$ cat src/rtl/pcs_pkg.sv
// Code-group constants and transmit state encoding shared by the 1000BASE-X PCS TX path.
package pcs_pkg;

  localparam logic [7:0] CG_K28_5   = 8'hBC;
  localparam logic [7:0] CG_D5_6    = 8'hC5;
  localparam logic [7:0] CG_D16_2   = 8'h50;
  localparam logic [7:0] CG_S       = 8'hFB;
  localparam logic [7:0] CG_T       = 8'hFD;
  localparam logic [7:0] CG_R       = 8'hF7;
  localparam logic [7:0] CG_V       = 8'hFE;
  // GMII TXD value that qualifies TX_ER as carrier extension
  localparam logic [7:0] CG_EXT_TXD = 8'h0F;

  typedef enum logic [2:0] {
    IDLE,
    START,
    PKT,
    END_R,
    END_R2,
    EXTEND,
    EXT_ALIGN
  } tx_state_e;

endpackage

$ cat src/rtl/pcs_cg_timer.sv
// Code-group slot timer: modulo-CG_DIV counter with a one-clock boundary strobe.
module pcs_cg_timer #(
  parameter int unsigned CG_DIV = 1
) (
  input  logic clk,
  input  logic rst_n,
  output logic cg_timer_done
);

  localparam int unsigned TW = (CG_DIV > 1) ? $clog2(CG_DIV) : 1;
  localparam logic [TW-1:0] LAST = TW'(CG_DIV - 1);

  logic [TW-1:0] cnt_q;

  assign cg_timer_done = (cnt_q == LAST);

  always_ff @(posedge clk or negedge rst_n) begin
    if (!rst_n) begin
      cnt_q <= '0;
    end else if (cg_timer_done) begin
      cnt_q <= '0;
    end else begin
      cnt_q <= cnt_q + TW'(1);
    end
  end

endmodule

$ cat src/rtl/pcs_tx_oset_gen.sv
// 1000BASE-X PCS transmit ordered-set generator: GMII TXD/TX_EN/TX_ER to code-group octet,
// K flag and slot parity, with packet framing, idle selection, carrier extension and counters.
module pcs_tx_oset_gen
  import pcs_pkg::*;
#(
  parameter int unsigned CG_DIV = 1,
  parameter bit          EXT_EN = 1'b1,
  parameter int unsigned CNT_W  = 16
) (
  input  logic             clk,
  input  logic             mr_main_reset,
  input  logic             xmit_data,
  input  logic [7:0]       TXD,
  input  logic             TX_EN,
  input  logic             TX_ER,
  input  logic             rd_pos,
  output logic [7:0]       tx_code_group,
  output logic             tx_cg_k,
  output logic             tx_even,
  output logic             cg_timer_done,
  output logic [CNT_W-1:0] tx_pkt_cnt,
  output logic [CNT_W-1:0] tx_err_cnt
);

  tx_state_e  state_q, state_d;
  logic       rd_lat_q, rd_lat_d;
  logic [7:0] cg_d;
  logic       k_d;
  logic       pkt_inc, err_inc;
  logic       idle_slot;
  logic       slot_even;
  logic       ext_carrier, ext_hold, start_ok;

  pcs_cg_timer #(
    .CG_DIV(CG_DIV)
  ) u_timer (
    .clk          (clk),
    .rst_n        (mr_main_reset),
    .cg_timer_done(cg_timer_done)
  );

  // Parity of the slot whose code-group is produced at the coming boundary.
  assign slot_even   = ~tx_even;
  assign ext_carrier = EXT_EN && !TX_EN && TX_ER;
  assign ext_hold    = ext_carrier && (TXD == CG_EXT_TXD);
  assign start_ok    = xmit_data && TX_EN && !TX_ER;

  // Idle generation is shared by IDLE, EXT_ALIGN and an even-aligned EXTEND exit,
  // so a packet may start in the very first even slot after extension ends.
  always_comb begin
    state_d   = state_q;
    cg_d      = tx_code_group;
    k_d       = tx_cg_k;
    rd_lat_d  = rd_lat_q;
    pkt_inc   = 1'b0;
    err_inc   = 1'b0;
    idle_slot = 1'b0;

    case (state_q)
      START, PKT: begin
        if (!TX_EN) begin
          cg_d    = CG_T;
          k_d     = 1'b1;
          state_d = END_R;
        end else if (TX_ER) begin
          cg_d    = CG_V;
          k_d     = 1'b1;
          err_inc = 1'b1;
          state_d = PKT;
        end else begin
          cg_d    = TXD;
          k_d     = 1'b0;
          state_d = PKT;
        end
      end
      END_R, END_R2: begin
        cg_d = CG_R;
        k_d  = 1'b1;
        if (ext_hold) begin
          state_d = EXTEND;
        end else if ((state_q == END_R) && slot_even) begin
          state_d = END_R2;
        end else begin
          state_d = IDLE;
        end
      end
      EXTEND: begin
        if (ext_hold) begin
          cg_d = CG_R;
          k_d  = 1'b1;
        end else if (ext_carrier) begin
          cg_d    = CG_V;
          k_d     = 1'b1;
          err_inc = 1'b1;
        end else if (slot_even) begin
          idle_slot = 1'b1;
        end else begin
          cg_d    = CG_R;
          k_d     = 1'b1;
          state_d = EXT_ALIGN;
        end
      end
      default: idle_slot = 1'b1;
    endcase

    if (idle_slot) begin
      state_d = IDLE;
      if (!slot_even) begin
        cg_d = rd_lat_q ? CG_D5_6 : CG_D16_2;
        k_d  = 1'b0;
      end else if (start_ok) begin
        cg_d    = CG_S;
        k_d     = 1'b1;
        pkt_inc = 1'b1;
        state_d = START;
      end else begin
        cg_d     = CG_K28_5;
        k_d      = 1'b1;
        rd_lat_d = rd_pos;
      end
    end
  end

  always_ff @(posedge clk or negedge mr_main_reset) begin
    if (!mr_main_reset) begin
      state_q       <= IDLE;
      rd_lat_q      <= 1'b0;
      tx_code_group <= CG_D16_2;
      tx_cg_k       <= 1'b0;
      tx_even       <= 1'b0;
      tx_pkt_cnt    <= '0;
      tx_err_cnt    <= '0;
    end else if (cg_timer_done) begin
      state_q       <= state_d;
      rd_lat_q      <= rd_lat_d;
      tx_code_group <= cg_d;
      tx_cg_k       <= k_d;
      tx_even       <= slot_even;
      if (pkt_inc && (tx_pkt_cnt != '1)) begin
        tx_pkt_cnt <= tx_pkt_cnt + CNT_W'(1);
      end
      if (err_inc && (tx_err_cnt != '1)) begin
        tx_err_cnt <= tx_err_cnt + CNT_W'(1);
      end
    end
  end

endmodule

$ cat config.mk
export PLATFORM = ihp-sg13g2
export DESIGN_NAME = pcs_tx_oset_gen
export DESIGN_NICKNAME = d
export VERILOG_FILES = /design/src/rtl/pcs_pkg.sv /design/src/rtl/pcs_cg_timer.sv /design/src/rtl/pcs_tx_oset_gen.sv
export SDC_FILE = /design/constraint.sdc
export NUM_CORES = 1
export LEC_CHECK = 0
export BUFFER_PORTS_ARGS = -buffer_cell sg13g2_buf_2
export CAP_MARGIN = 20
export CORE_MARGIN = 20
export CORE_UTILIZATION = 60
export CTS_BUF_LIST = sg13g2_buf_2
export DETAILED_ROUTE_END_ITERATION = 10
export PLACE_DENSITY = 0.89
export SLEW_MARGIN = 40
export SYNTH_ARGS = -nofsm -noshare
export SYNTH_HDL_FRONTEND = slang
export SYNTH_SLANG_ARGS = --single-unit
$ cat constraint.sdc
create_clock -name clk -period 2.5 [get_ports clk]
set_input_delay 0.25 -clock clk [delete_from_list [all_inputs] [get_ports clk]]
set_output_delay 0.25 -clock clk [all_outputs]
set_load 0.01 [all_outputs]
# Word level (Yosys, flattened, before mapping)
# Cells that the tools add are included.
# Widths: inputs -> output; s select.
[word_totals]
elab_cells = 83
inputBits = 14
output_inout_bits = 43
register_bits = 47
[op_classes]
n_mux = 39
add_sub_neg = 3
reduce_logical = 18
n_eq_ne = 12
bitwise_logic = 3
[op_table]
columns = ["op", "count"]
rows = [
  ["$mux 8", 8],
  ["$add 16x1->16 const B", 2],
  ["$ne 16x16->1 const B", 2],
  ["$pmux 8 s3", 1],
  ["$mux 1", 19],
  ["$mux 3", 6],
  ["$ne 3x3->1 const B", 3],
  ["$pmux 3 s3", 1],
  ["$eq 8x4->1 const B", 1],
  ["$logic_and 1x1->1", 7],
  ["$mux 7", 1],
  ["$eq 3x2->1 const B", 2],
  ["$eq 3x3->1 const B", 2],
  ["$ne 5x5->1 const B", 1],
  ["$reduce_and 5->1", 1],
  ["$pmux 1 s2", 2],
  ["$reduce_and 2->1", 2],
  ["$reduce_and 4->1", 1],
  ["$reduce_bool 4->1", 1],
  ["$reduce_or 2->1", 2],
  ["$reduce_or 4->1", 1],
  ["$eq 3x1->1 const B", 1],
  ["$not 1->1", 3],
  ["$pmux 1 s3", 1],
  ["other kinds (3)", 4],
]

# Logic depth before layout (Yosys ltp)
# Gate-level depths: netlist of the first run.
[depth]
ltp_word = 8
ltp_mapped = 7
depth_no_buf = 5

# Cells and area by module
# Synthesis of the first run repeated with hierarchy kept, for this count alone.
[hier_totals]
hier_cells = 266
hier_area_um2 = 4543.1
[modules_own_cells]
columns = ["mod", "area_each_um2", "n_inst", "seq_area_each_um2", "cells_each"]
rows = [
  ["pcs_tx_oset_gen", 4528.6, 1, 2253.5, 264],
  ["pcs_cg_timer", 14.5, 1, 0.0, 2],
]

# Worst setup path after synthesis of the first run
# Ideal clock, no wire load.
[synth_timing]
path_kind = "in2reg"
startpoint = "input port TX_EN"
endpoint = "register tx_pkt_cnt[12]"
slack_ns = 1.249
setup_time_ns = 0.123
required_time_ns = 2.377
arrival_time_ns = 1.128
stages = 5
n_path_buf = 0
path_cell_list = "nor2b_2 nand3_1 nor4_2 nand4_1 xnor2_1"
[synth_between]
elab_chain_len = 8
elab_cells_between_ends = 13
cone_classes = "mux (6); reduce/logical (7)"
[synth_lines]
columns = ["item", "line_no", "rtl"]
rows = [
  ["from (decl)", "pcs_tx_oset_gen.sv:14", "input logic TX_EN,"],
  ["$logic_not 1->1", "n/a", ""],
  ["$logic_and 1x1->1", "pcs_tx_oset_gen.sv:44", "assign ext_carrier = EXT_EN && !TX_EN && TX_ER;"],
  ["$mux 1 or $logic_and 1x1->1 (tied branches)", "pcs_tx_oset_gen.sv:91, pcs_tx_oset_gen.sv:45", ""],
  ["$mux 1", "pcs_tx_oset_gen.sv:88", "if (ext_hold) begin"],
  ["$pmux 1 s2", "pcs_tx_oset_gen.sv:59", "case (state_q)"],
  ["$mux 1 *", "pcs_tx_oset_gen.sv:106", "if (idle_slot) begin"],
  ["$logic_and 1x1->1 *", "pcs_tx_oset_gen.sv:139", "if (pkt_inc && (tx_pkt_cnt != '1)) begin"],
  ["$reduce_and 2->1 (no source line) *", "n/a", ""],
  ["to (signal assigned)", "pcs_tx_oset_gen.sv:140", "tx_pkt_cnt <= tx_pkt_cnt + CNT_W'(1);"],
  ["to (decl)", "pcs_tx_oset_gen.sv:21", "output logic [CNT_W-1:0] tx_pkt_cnt,"],
]
# Mark *: on every way between the ends. The rest lies on a longest branch, timed or not.
# A chain may end at the register's enable or synchronous reset.

# Worst setup path in the final report of the first run
[layout_timing]
startpoint = "register state_q[1]"
endpoint = "register tx_err_cnt[14]"
[layout_between]
elab_chain_len = 5
elab_cells_between_ends = 7
cone_classes = "eq/ne (3); mux (1); reduce/logical (3)"
[layout_lines]
columns = ["item", "line_no", "rtl"]
rows = [
  ["from (decl)", "pcs_tx_oset_gen.sv:25", "tx_state_e state_q, state_d;"],
  ["from (signal assigned)", "pcs_tx_oset_gen.sv:134", "state_q <= state_d;"],
  ["$eq 3x1->1 or $eq 3x2->1 (tied branches)", "pcs_tx_oset_gen.sv:59", ""],
  ["$reduce_or 2->1", "pcs_tx_oset_gen.sv:59", ""],
  ["$pmux 1 s2 *", "pcs_tx_oset_gen.sv:59", ""],
  ["$logic_and 1x1->1 *", "pcs_tx_oset_gen.sv:142", "if (err_inc && (tx_err_cnt != '1)) begin"],
  ["$reduce_and 2->1 (no source line) *", "n/a", ""],
  ["to (signal assigned)", "pcs_tx_oset_gen.sv:143", "tx_err_cnt <= tx_err_cnt + CNT_W'(1);"],
  ["to (decl)", "pcs_tx_oset_gen.sv:22", "output logic [CNT_W-1:0] tx_err_cnt"],
]
# Marked as above.

==> results of run 1 <==
[registers in the layout, indices dropped and copies added, names as in the netlist]
register	flops
tx_err_cnt	16
tx_pkt_cnt	16
tx_code_group	8
state_q	3
rd_lat_q	1
tx_cg_k	1
tx_even	1
[per-stage QoR]
stage | total power [mW] | instances
3_3_place_gp | 1.716 | 292
2_1_floorplan | 1.548 | 232
4_1_cts | 1.945 | 303
6_report | 1.936 | 303
3_5_place_dp | 1.732 | 292
5_1_grt | 2.028 | 303
[path summary, 6_finish.rpt]
| kind | slack (ps) | end | cells past startpoint |
|---|---|---|---|
| max in group asynchronous | 1620 | tx_code_group[3] | 4 |
| hold reg to reg | 300 | tx_pkt_cnt[12] | 1 |
| hold / removal | 140 | tx_code_group[4] | 2 |
| setup reg to reg | 890 | tx_err_cnt[14] | 7 |
| setup / recovery | 890 | tx_err_cnt[14] | 7 |
| min in group asynchronous | 210 | tx_pkt_cnt[8] | 1 |
[cell usage in the layout (no fill, tap or decap), types with 8 or more instances in the layout]
master	synthesis	layout
o21ai_1	9	9
nand3_1	11	11
a21oi_1	8	8
nand2b_1	9	9
buf_2	1	65
and2_1	12	12
mux2_1	9	9
nor2_1	15	15
dfrbpq_1	46	46
nand2_1	19	19
nand4_1	12	12
nor3_1	10	10
inv_1	14	16
xnor2_1	12	12
[layer usage]
layer   vias up  GRT usage, %
Metal2      837         19.03
Metal1      981             -
Metal4        0             0
Metal3       66         10.34
Metal5        -             0
[report_power, final]
part	internal (mW)	total (mW)	switching, mW
sequential	1.17	1.26	0.0898
clock	0.0736	0.220	0.147
combinational	0.209	0.451	0.242
[logic make-up after synthesis]
group	after synthesis	synth area share (%)
mux	9	3.939
compound gates	29	7.128
flops	46	54.36
xor+xnor	17	5.952
buf+inv	18	2.670
other cells	1	0.1751
simple gates	112	25.78
[final cells by class]
cell class / count / area [sq um]
inverter: 15 / 87.09
timing repair buffer: 63 / 558.8
clock buffer: 9 / 81.65
tie: 1 / 7.258
sequential: 46 / 2253
multi-input combinational: 167 / 1774
clock inverter: 2 / 10.89
fill: 308 / 1780
[worst max-delay path, delay by kind of cell, from the launching register on]
kind	cells	cell delay [ps]
AO/OA/AOI/OAI	1	140
buffers and inverters	2	320
flip-flops	1	260
multiplexers	1	200
AND/OR/NAND/NOR	3	570
==> results.md, run 1 <==
- Metal2 wire length: 4039 um
- Drt wl/cell: 24.89 um
- Tmin final: 1608 ps
- Setup TNS: 0 ps
- Fmax: 0.6218 GHz
- DRC Markers: 0
- Row Count: 21
- CP Class: reg -> reg
- Worst EP arrival: 1750 ps
- Outcome: completed
- Nets@finish: 317
- Uppermost layer routed: Metal4
- CTS max path bufs: 2
- Seq cells post-synth: 46
- First-pass GRT wire length: 12000 um
- Clock-pin slew on the worst setup and hold paths: 70 ps
- Largest net degree at the start of global routing: 9
- Vias per std cell: 6.218
- Reg-to-reg startpoint: state_q[1]
- RSZ-0062 raised after global routing: false
- Most common cell in the synthesized netlist: dfrbpq_1
- Worst Min Path Start: TXD[4]
- Ys Warns: 1
- Max-fanout violation count: 0
- Syn nets: 246
- Clock sink count: 46
- CTS tree: built
- Gr ovfl total: 0
- Final number of hold-violating endpoints: 0
- Final Max Tran Viols: 0
- Ranking of synthesized cells by area: dfrbpq_1 (54%), xnor2_1 (4.2%), mux2_1 (3.9%)
- Mapped Area: 0.004146 sq mm
- Slowest CP cell: dfrbpq_1
- Final Setup Violations: 0
- Leakage: 137.1 nW
- Synthesis-to-finish area growth: 15.14%
- CTS root buf: buf_2
- Clock Skew: 9.432 ps
- Tightest hold margin: 142.7 ps
- 1st-pass router iterations: 4
- I/O Buffers: 55
- WL Metal3: 3165 um
- Hold-fix buffers, CTS: 0
- Worst skew pair latency: 260 ps
- Initial drt markers: 132
- Ys flop type: dfrbpq_1
- IR drop worst, VDD: 5848 uV
- TritonCTS buffer count: 9
- Ports: 57
- Slowest stage delay, CP: 260 ps
- Share of cells above drive strength 1: 23.43%
- Count of cell types in the netlist: 31
- Gpl congestion: 0.5351
- Tapcells: 0
- Post-DP HPWL: 6107 um
- H-Tree Level Count: 3
- Core area: 0.006554 sq mm
- Via count: 1884
- Diode count: 0
- Area of the die: 0.01516 sq mm
- CP Launch Type: register
- Critical Path End Type: register
- Gate Count Post-Synth: 232
- CP cell instances: nand2b_1, nor3_2, a22oi_1, buf_1, buf_1, nor3_1, mux2_1
- Final Cell Area: 0.004774 sq mm
- DP Area: 0.004681 sq mm
- Crit Path Max Fanout: 8
- Post-synth top area share: 54.36%
- Required time of the worst setup path: 2640 ps
- CP startpoint: state_q[1]
- Syn_area_per_cell: 17.87 sq um
- Pwr/cell area: 405.6 mW/mm^2
- Max_slew headroom: 84.88%
- Fin util: 72.84%
- Final WL: 7542 um
- Post_cts resized: 0
- Metal4 wire len: 337 um
- Die width: 123.1 um
- Vias in the first global route: 1871
- Global-route usage over all layers: 7.065%
- Pre-CTS WS: 899.3 ps
- Starting Density: 63.26%
- Initial antenna violation count: 0
- Tightest Pin Transition: 379.1 ps
- Final setup margin: 891.8 ps
- ANT nets after route: 0
- Seq/Total Area, Yosys: 54.36%
- Most used cell along the critical path: buf_1
- Die height: 123.1 um
- Synth area leader: dfrbpq_1
- Synth cell count leaders: dfrbpq_1 (46), nand2_1 (19), nor2_1 (15)
- Setup bufs post-CTS: 0
- Final worst path period share: 64.33%
- # Max-Cap Violations: 0
- Min-delay worst type: in -> reg
Note: power is estimated with default switching activity, not from simulation.
==> run 2: changes to the inputs <==
CORE_UTILIZATION = 55   (was 60)
PLACE_DENSITY = 0.83   (was 0.89)
clock period = 1.6 ns   (was 2.5 ns; I/O delays follow)
==> results.md, run 2 (synthesis gave the netlist of run 1 again) <==
- Outcome: completed
- Via count: 1785
- CP cell instances: nor2b_1, a21oi_1, nor4_2, nand4_1, xnor2_1
- CP Class: reg -> reg
- Gr ovfl total: 0
- Die height: 126.8 um
- H-Tree Level Count: 3
- Top delay family on crit path: simple AND/OR/NAND/NOR gates
- Tapcells: 0
- Worst skew pair latency: 260 ps
- ANT nets after route: 0
- # Max-Cap Violations: 0
- Worst EP arrival: 1580 ps
- Global-route usage over all layers: 6.267%
- Most frequent cells in the layout: buf_2 (64), dfrbpq_1 (46), nand2_1 (19)
- Fmax: 0.6957 GHz
- Max-fanout violation count: 0
- Tightest Pin Transition: 366.9 ps
- 1st-pass router iterations: 4
- Post_cts resized: 0
- Core area: 0.007185 sq mm
- Biggest regs: tx_err_cnt x16, tx_pkt_cnt x16, tx_code_group x8
- CTS root buf: buf_2
- R2R depth: 5
- IR drop worst, VDD: 13240 uV
- Max_slew headroom: 85.37%
- CTS max path bufs: 2
- Die width: 126.8 um
- Leakage: 173.4 nW
- Clock Skew: 9.951 ps
- Gpl congestion: 0.5205
- Pre-CTS WS: 168.3 ps
- RSZ-0062 raised after global routing: false
- I/O Buffers: 55
- CP Launch Type: register
- Setup TNS: 0 ps
- Clock-pin slew on the worst setup and hold paths: 70 ps
- WP depth: 5
- First-pass GRT wire length: 11000 um
- Crit Path Max Fanout: 8
- Vias in the first global route: 1747
- Critical Path End Type: register
- Post-DP HPWL: 5779 um
- Tmin final: 1437 ps
- Starting Density: 57.70%
- Final WL: 7096 um
- Area of the die: 0.01608 sq mm
- Ports: 57
- Leading cell type in the layout, fill and taps excluded: buf_2
- Initial antenna violation count: 0
- Worst hold stages: 2
- WP buf/inv: 0
- Row Count: 22
- Drt wl/cell: 23.19 um
- DRC Markers: 0
- Final Max Tran Viols: 0
- Initial drt markers: 54
- Pwr/cell area: 627.9 mW/mm^2
- Setup bufs post-CTS: 0
- Nets@finish: 320
- Final setup margin: 162.5 ps
- Slowest stage delay, CP: 380 ps
- Final worst path period share: 89.84%
- Synthesis-to-finish area growth: 15.62%
- Min-delay worst type: in -> reg
- Fillcell total: 367
- Final Setup Violations: 0
- Required time of the worst setup path: 1750 ps
- Clock sink count: 46
- CTS tree: built
- TritonCTS buffer count: 9
- Share of cells above drive strength 1: 22.88%
- Final number of hold-violating endpoints: 0
- Largest net degree at the start of global routing: 9
- Diode count: 0
- Slowest CP cell: nor4_2
- Hold-fix buffers, CTS: 0
- Vias per std cell: 5.833
## run 2: cell count changes in the layout (fill, tap and decap cells not counted), sizes merged
cell / change
buf: +3
## run 2: metrics by stage
step,utilization [%],total power [mW],hold slack (ps),cell area [sq um],std cells
after floorplan,-,2.418,241.4,4146,232
after global placement,65.43,2.684,284.8,4701,295
after detailed placement,65.43,2.705,287.7,4701,295
after CTS,66.72,3.028,45.14,4794,306
after global routing,66.72,3.166,20.54,4794,306
final,66.72,3.010,56.07,4794,306
## run 2: report_power, final
part	internal (mW)	switching, mW	total, mW
Clock	0.115	0.226	0.341
Combinational	0.327	0.376	0.703
Sequential	1.84	0.130	1.97
## run 2: cell type report
| type | count | area, sq um | share of cell area, % |
|---|---|---|---|
| Clock buffer | 9 | 81.65 | 1.703 |
| Clock inverter | 2 | 10.89 | 0.2271 |
| Inverter | 15 | 87.09 | 1.817 |
| Multi-Input combinational cell | 167 | 1774 | 37.02 |
| Sequential cell | 46 | 2253 | 47.01 |
| Tie cell | 1 | 7.258 | 0.1514 |
| Timing Repair Buffer | 66 | 578.8 | 12.07 |
## run 2: worst reg2reg max path: cells and delay by family (launching register included)
family / cells / stage delay (ps)
AOI/OAI and AO/OA: 1 / 190
xor gates and xnor gates: 1 / 130
DFF: 1 / 250
and+or+nand+nor: 3 / 760
## run 2: worst paths after layout
path | slack (ps) | from | endpoint
worst max-delay path | 160 | state_q[0] | tx_pkt_cnt[12]
worst min-delay path | 60 | TXD[6] | tx_code_group[6]
worst max register to register | 160 | state_q[0] | tx_pkt_cnt[12]
worst min register to register | 300 | tx_pkt_cnt[8] | tx_pkt_cnt[8]
max in group asynchronous | 960 | mr_main_reset | tx_code_group[3]
min in group asynchronous | 110 | mr_main_reset | tx_pkt_cnt[7]
## run 2: layer usage
| metal | track usage, % | routed length, um | part of all wire, % | up-vias |
|---|---|---|---|---|
| Metal1 | - | - | - | 986 |
| Metal2 | 16.02 | 3861 | 54 | 767 |
| Metal3 | 9.821 | 3076 | 43 | 32 |
| Metal4 | 0 | 158 | 2.2 | 0 |
| Metal5 | 0 | 0 | 0 | - |
==> run 3: changes to the inputs <==
REMOVE_ABC_BUFFERS = 1   (was not set)
SKIP_LAST_GASP = 1   (was not set)
==> results.md, run 3 (synthesis gave the netlist of run 1 again) <==
- Outcome: completed
- Gpl congestion: 0.5124
- Clock Skew: 3.555 ps
- Critical Path End Type: register
- Gr ovfl total: 0
- Largest net degree at the start of global routing: 9
- Pwr/cell area: 623.4 mW/mm^2
- Sw frac: 24.12%
- Most frequent cells in the layout: buf_2 (64), dfrbpq_1 (46), nand2_1 (19)
- Vias in the first global route: 1843
- CP Launch Type: register
- Initial antenna violation count: 0
- Worst skew pair latency: 250 ps
- 1st-pass router iterations: 4
- Fmax: 0.7126 GHz
- Global-route usage over all layers: 6.523%
- IR drop worst, VDD: 6377 uV
- Slowest CP cell: dfrbpq_1
- Final WL: 7200 um
- Post_cts resized: 0
- Min-delay worst type: in -> reg
- Biggest regs: tx_err_cnt x16, tx_pkt_cnt x16, tx_code_group x8
- Clock-pin slew on the worst setup and hold paths: 60 ps
- Final setup margin: 196.6 ps
- Clock share of power: 11.1%
- Vias per std cell: 5.903
- Register share of total power: 65.6%
- Area of the die: 0.01608 sq mm
- CP Class: reg -> reg
- Die width: 126.8 um
- CTS root buf: buf_2
- RSZ-0062 raised after global routing: false
- Nets@finish: 324
- Pre-CTS WS: 202.1 ps
- Slowest stage delay, CP: 240 ps
- Drt wl/cell: 23.23 um
- DRC Markers: 0
- Crit Path Max Fanout: 7
- CTS max path bufs: 2
- Final Setup Violations: 0
- First-pass GRT wire length: 11510 um
- Row Count: 22
- Starting Density: 57.70%
- CP cell instances: nand2b_1, nor3_2, a22oi_1, buf_1, nor3_1, xor2_1
- Logic pwr share: 23.3%
- FF/Latch Area: 0.002253 sq mm
- Via count: 1830
- TritonCTS buffer count: 9
- Tmin final: 1403 ps
- Diode count: 0
- Tightest Pin Transition: 269.1 ps
- Ports: 57
- Leakage: 167.1 nW
- Total Power: 3.006 mW
- Final Max Tran Viols: 0
- Final number of hold-violating endpoints: 0
- Setup TNS: 0 ps
- Leading cell type in the layout, fill and taps excluded: buf_2
- # Max-Cap Violations: 0
- H-Tree Level Count: 3
- Net Sw Power: 0.7250 mW
- Synthesis-to-finish area growth: 16.32%
- Core area: 0.007185 sq mm
- ANT nets after route: 0
- Internal power: 2.281 mW
- Required time of the worst setup path: 1730 ps
- Post-DP HPWL: 5921 um
- Clock sink count: 46
- Setup bufs post-CTS: 0
- Share of cells above drive strength 1: 22.58%
- Placed cell count: 299
- Fin cells: 310
- Tapcells: 0
- CTS tree: built
- I/O Buffers: 55
- Die height: 126.8 um
- Final worst path period share: 87.71%
- Worst EP arrival: 1530 ps
- Max-fanout violation count: 0
- Hold-fix buffers, CTS: 0
- Fillcell total: 369
- Initial drt markers: 136
- Footprint of the multi-input gates: 0.001774 sq mm
- Max_slew headroom: 89.27%
[run 3: changes by cell type in the layout (fill, tap and decap cells not counted), sizes merged]
cell	before	now
buf	75	79
[run 3: area by class of cell]
cell class	count	area share, %
Inverter	15	1.806
Timing Repair Buffer	70	12.60
Sequential cell	46	46.73
Multi-Input combinational cell	167	36.79
Tie cell	1	0.1505
Clock inverter	2	0.2257
Clock buffer	9	1.693
[run 3: power by group through the flow]
stage	registers, mW	clock network, mW	logic, mW
after floorplan	2.00	0	0.413
after global placement	1.99	0	0.698
after detailed placement	2.00	0	0.704
after CTS	1.97	0.349	0.713
after global routing	1.99	0.390	0.794
final	1.97	0.333	0.702
[run 3: worst max-delay path: cells and delay by family (launching register included)]
| family | cells | cell delay [ps] |
|---|---|---|
| and+or+nand+nor | 3 | 520 |
| DFF | 1 | 240 |
| buffers and inverters | 1 | 180 |
| xor gates and xnor gates | 1 | 130 |
| AOI/OAI and AO/OA | 1 | 220 |
[run 3: routing by layer]
metal	GRT usage [%]	vias to the layer above	routed length, um
Metal4	0	0	209
Metal2	16.70	780	3877
Metal3	10.20	46	3113
Metal5	0	-	0
Metal1	-	1004	-
[run 3: worst paths after layout]
path | to | slack [ps] | startpoint | cells after the start
setup / recovery | tx_err_cnt[12] | 200 | state_q[1] | 6
hold / removal | tx_code_group[4] | 50 | TXD[4] | 2
setup reg to reg | tx_err_cnt[12] | 200 | state_q[1] | 6
hold reg to reg | tx_pkt_cnt[12] | 300 | tx_pkt_cnt[12] | 1
max in group asynchronous | tx_code_group[1] | 990 | mr_main_reset | 3
min in group asynchronous | tx_pkt_cnt[10] | 130 | mr_main_reset | 1
[run 3: per-stage QoR]
step	cell area [sq um]	util (%)	hold WS, ps
CTS	4823	67.12	38.05
global placement	4730	65.83	282.9
floorplan	4122	-	241.4
finish	4823	67.12	53.97
detailed placement	4730	65.83	289.3
global route	4823	67.12	19.83
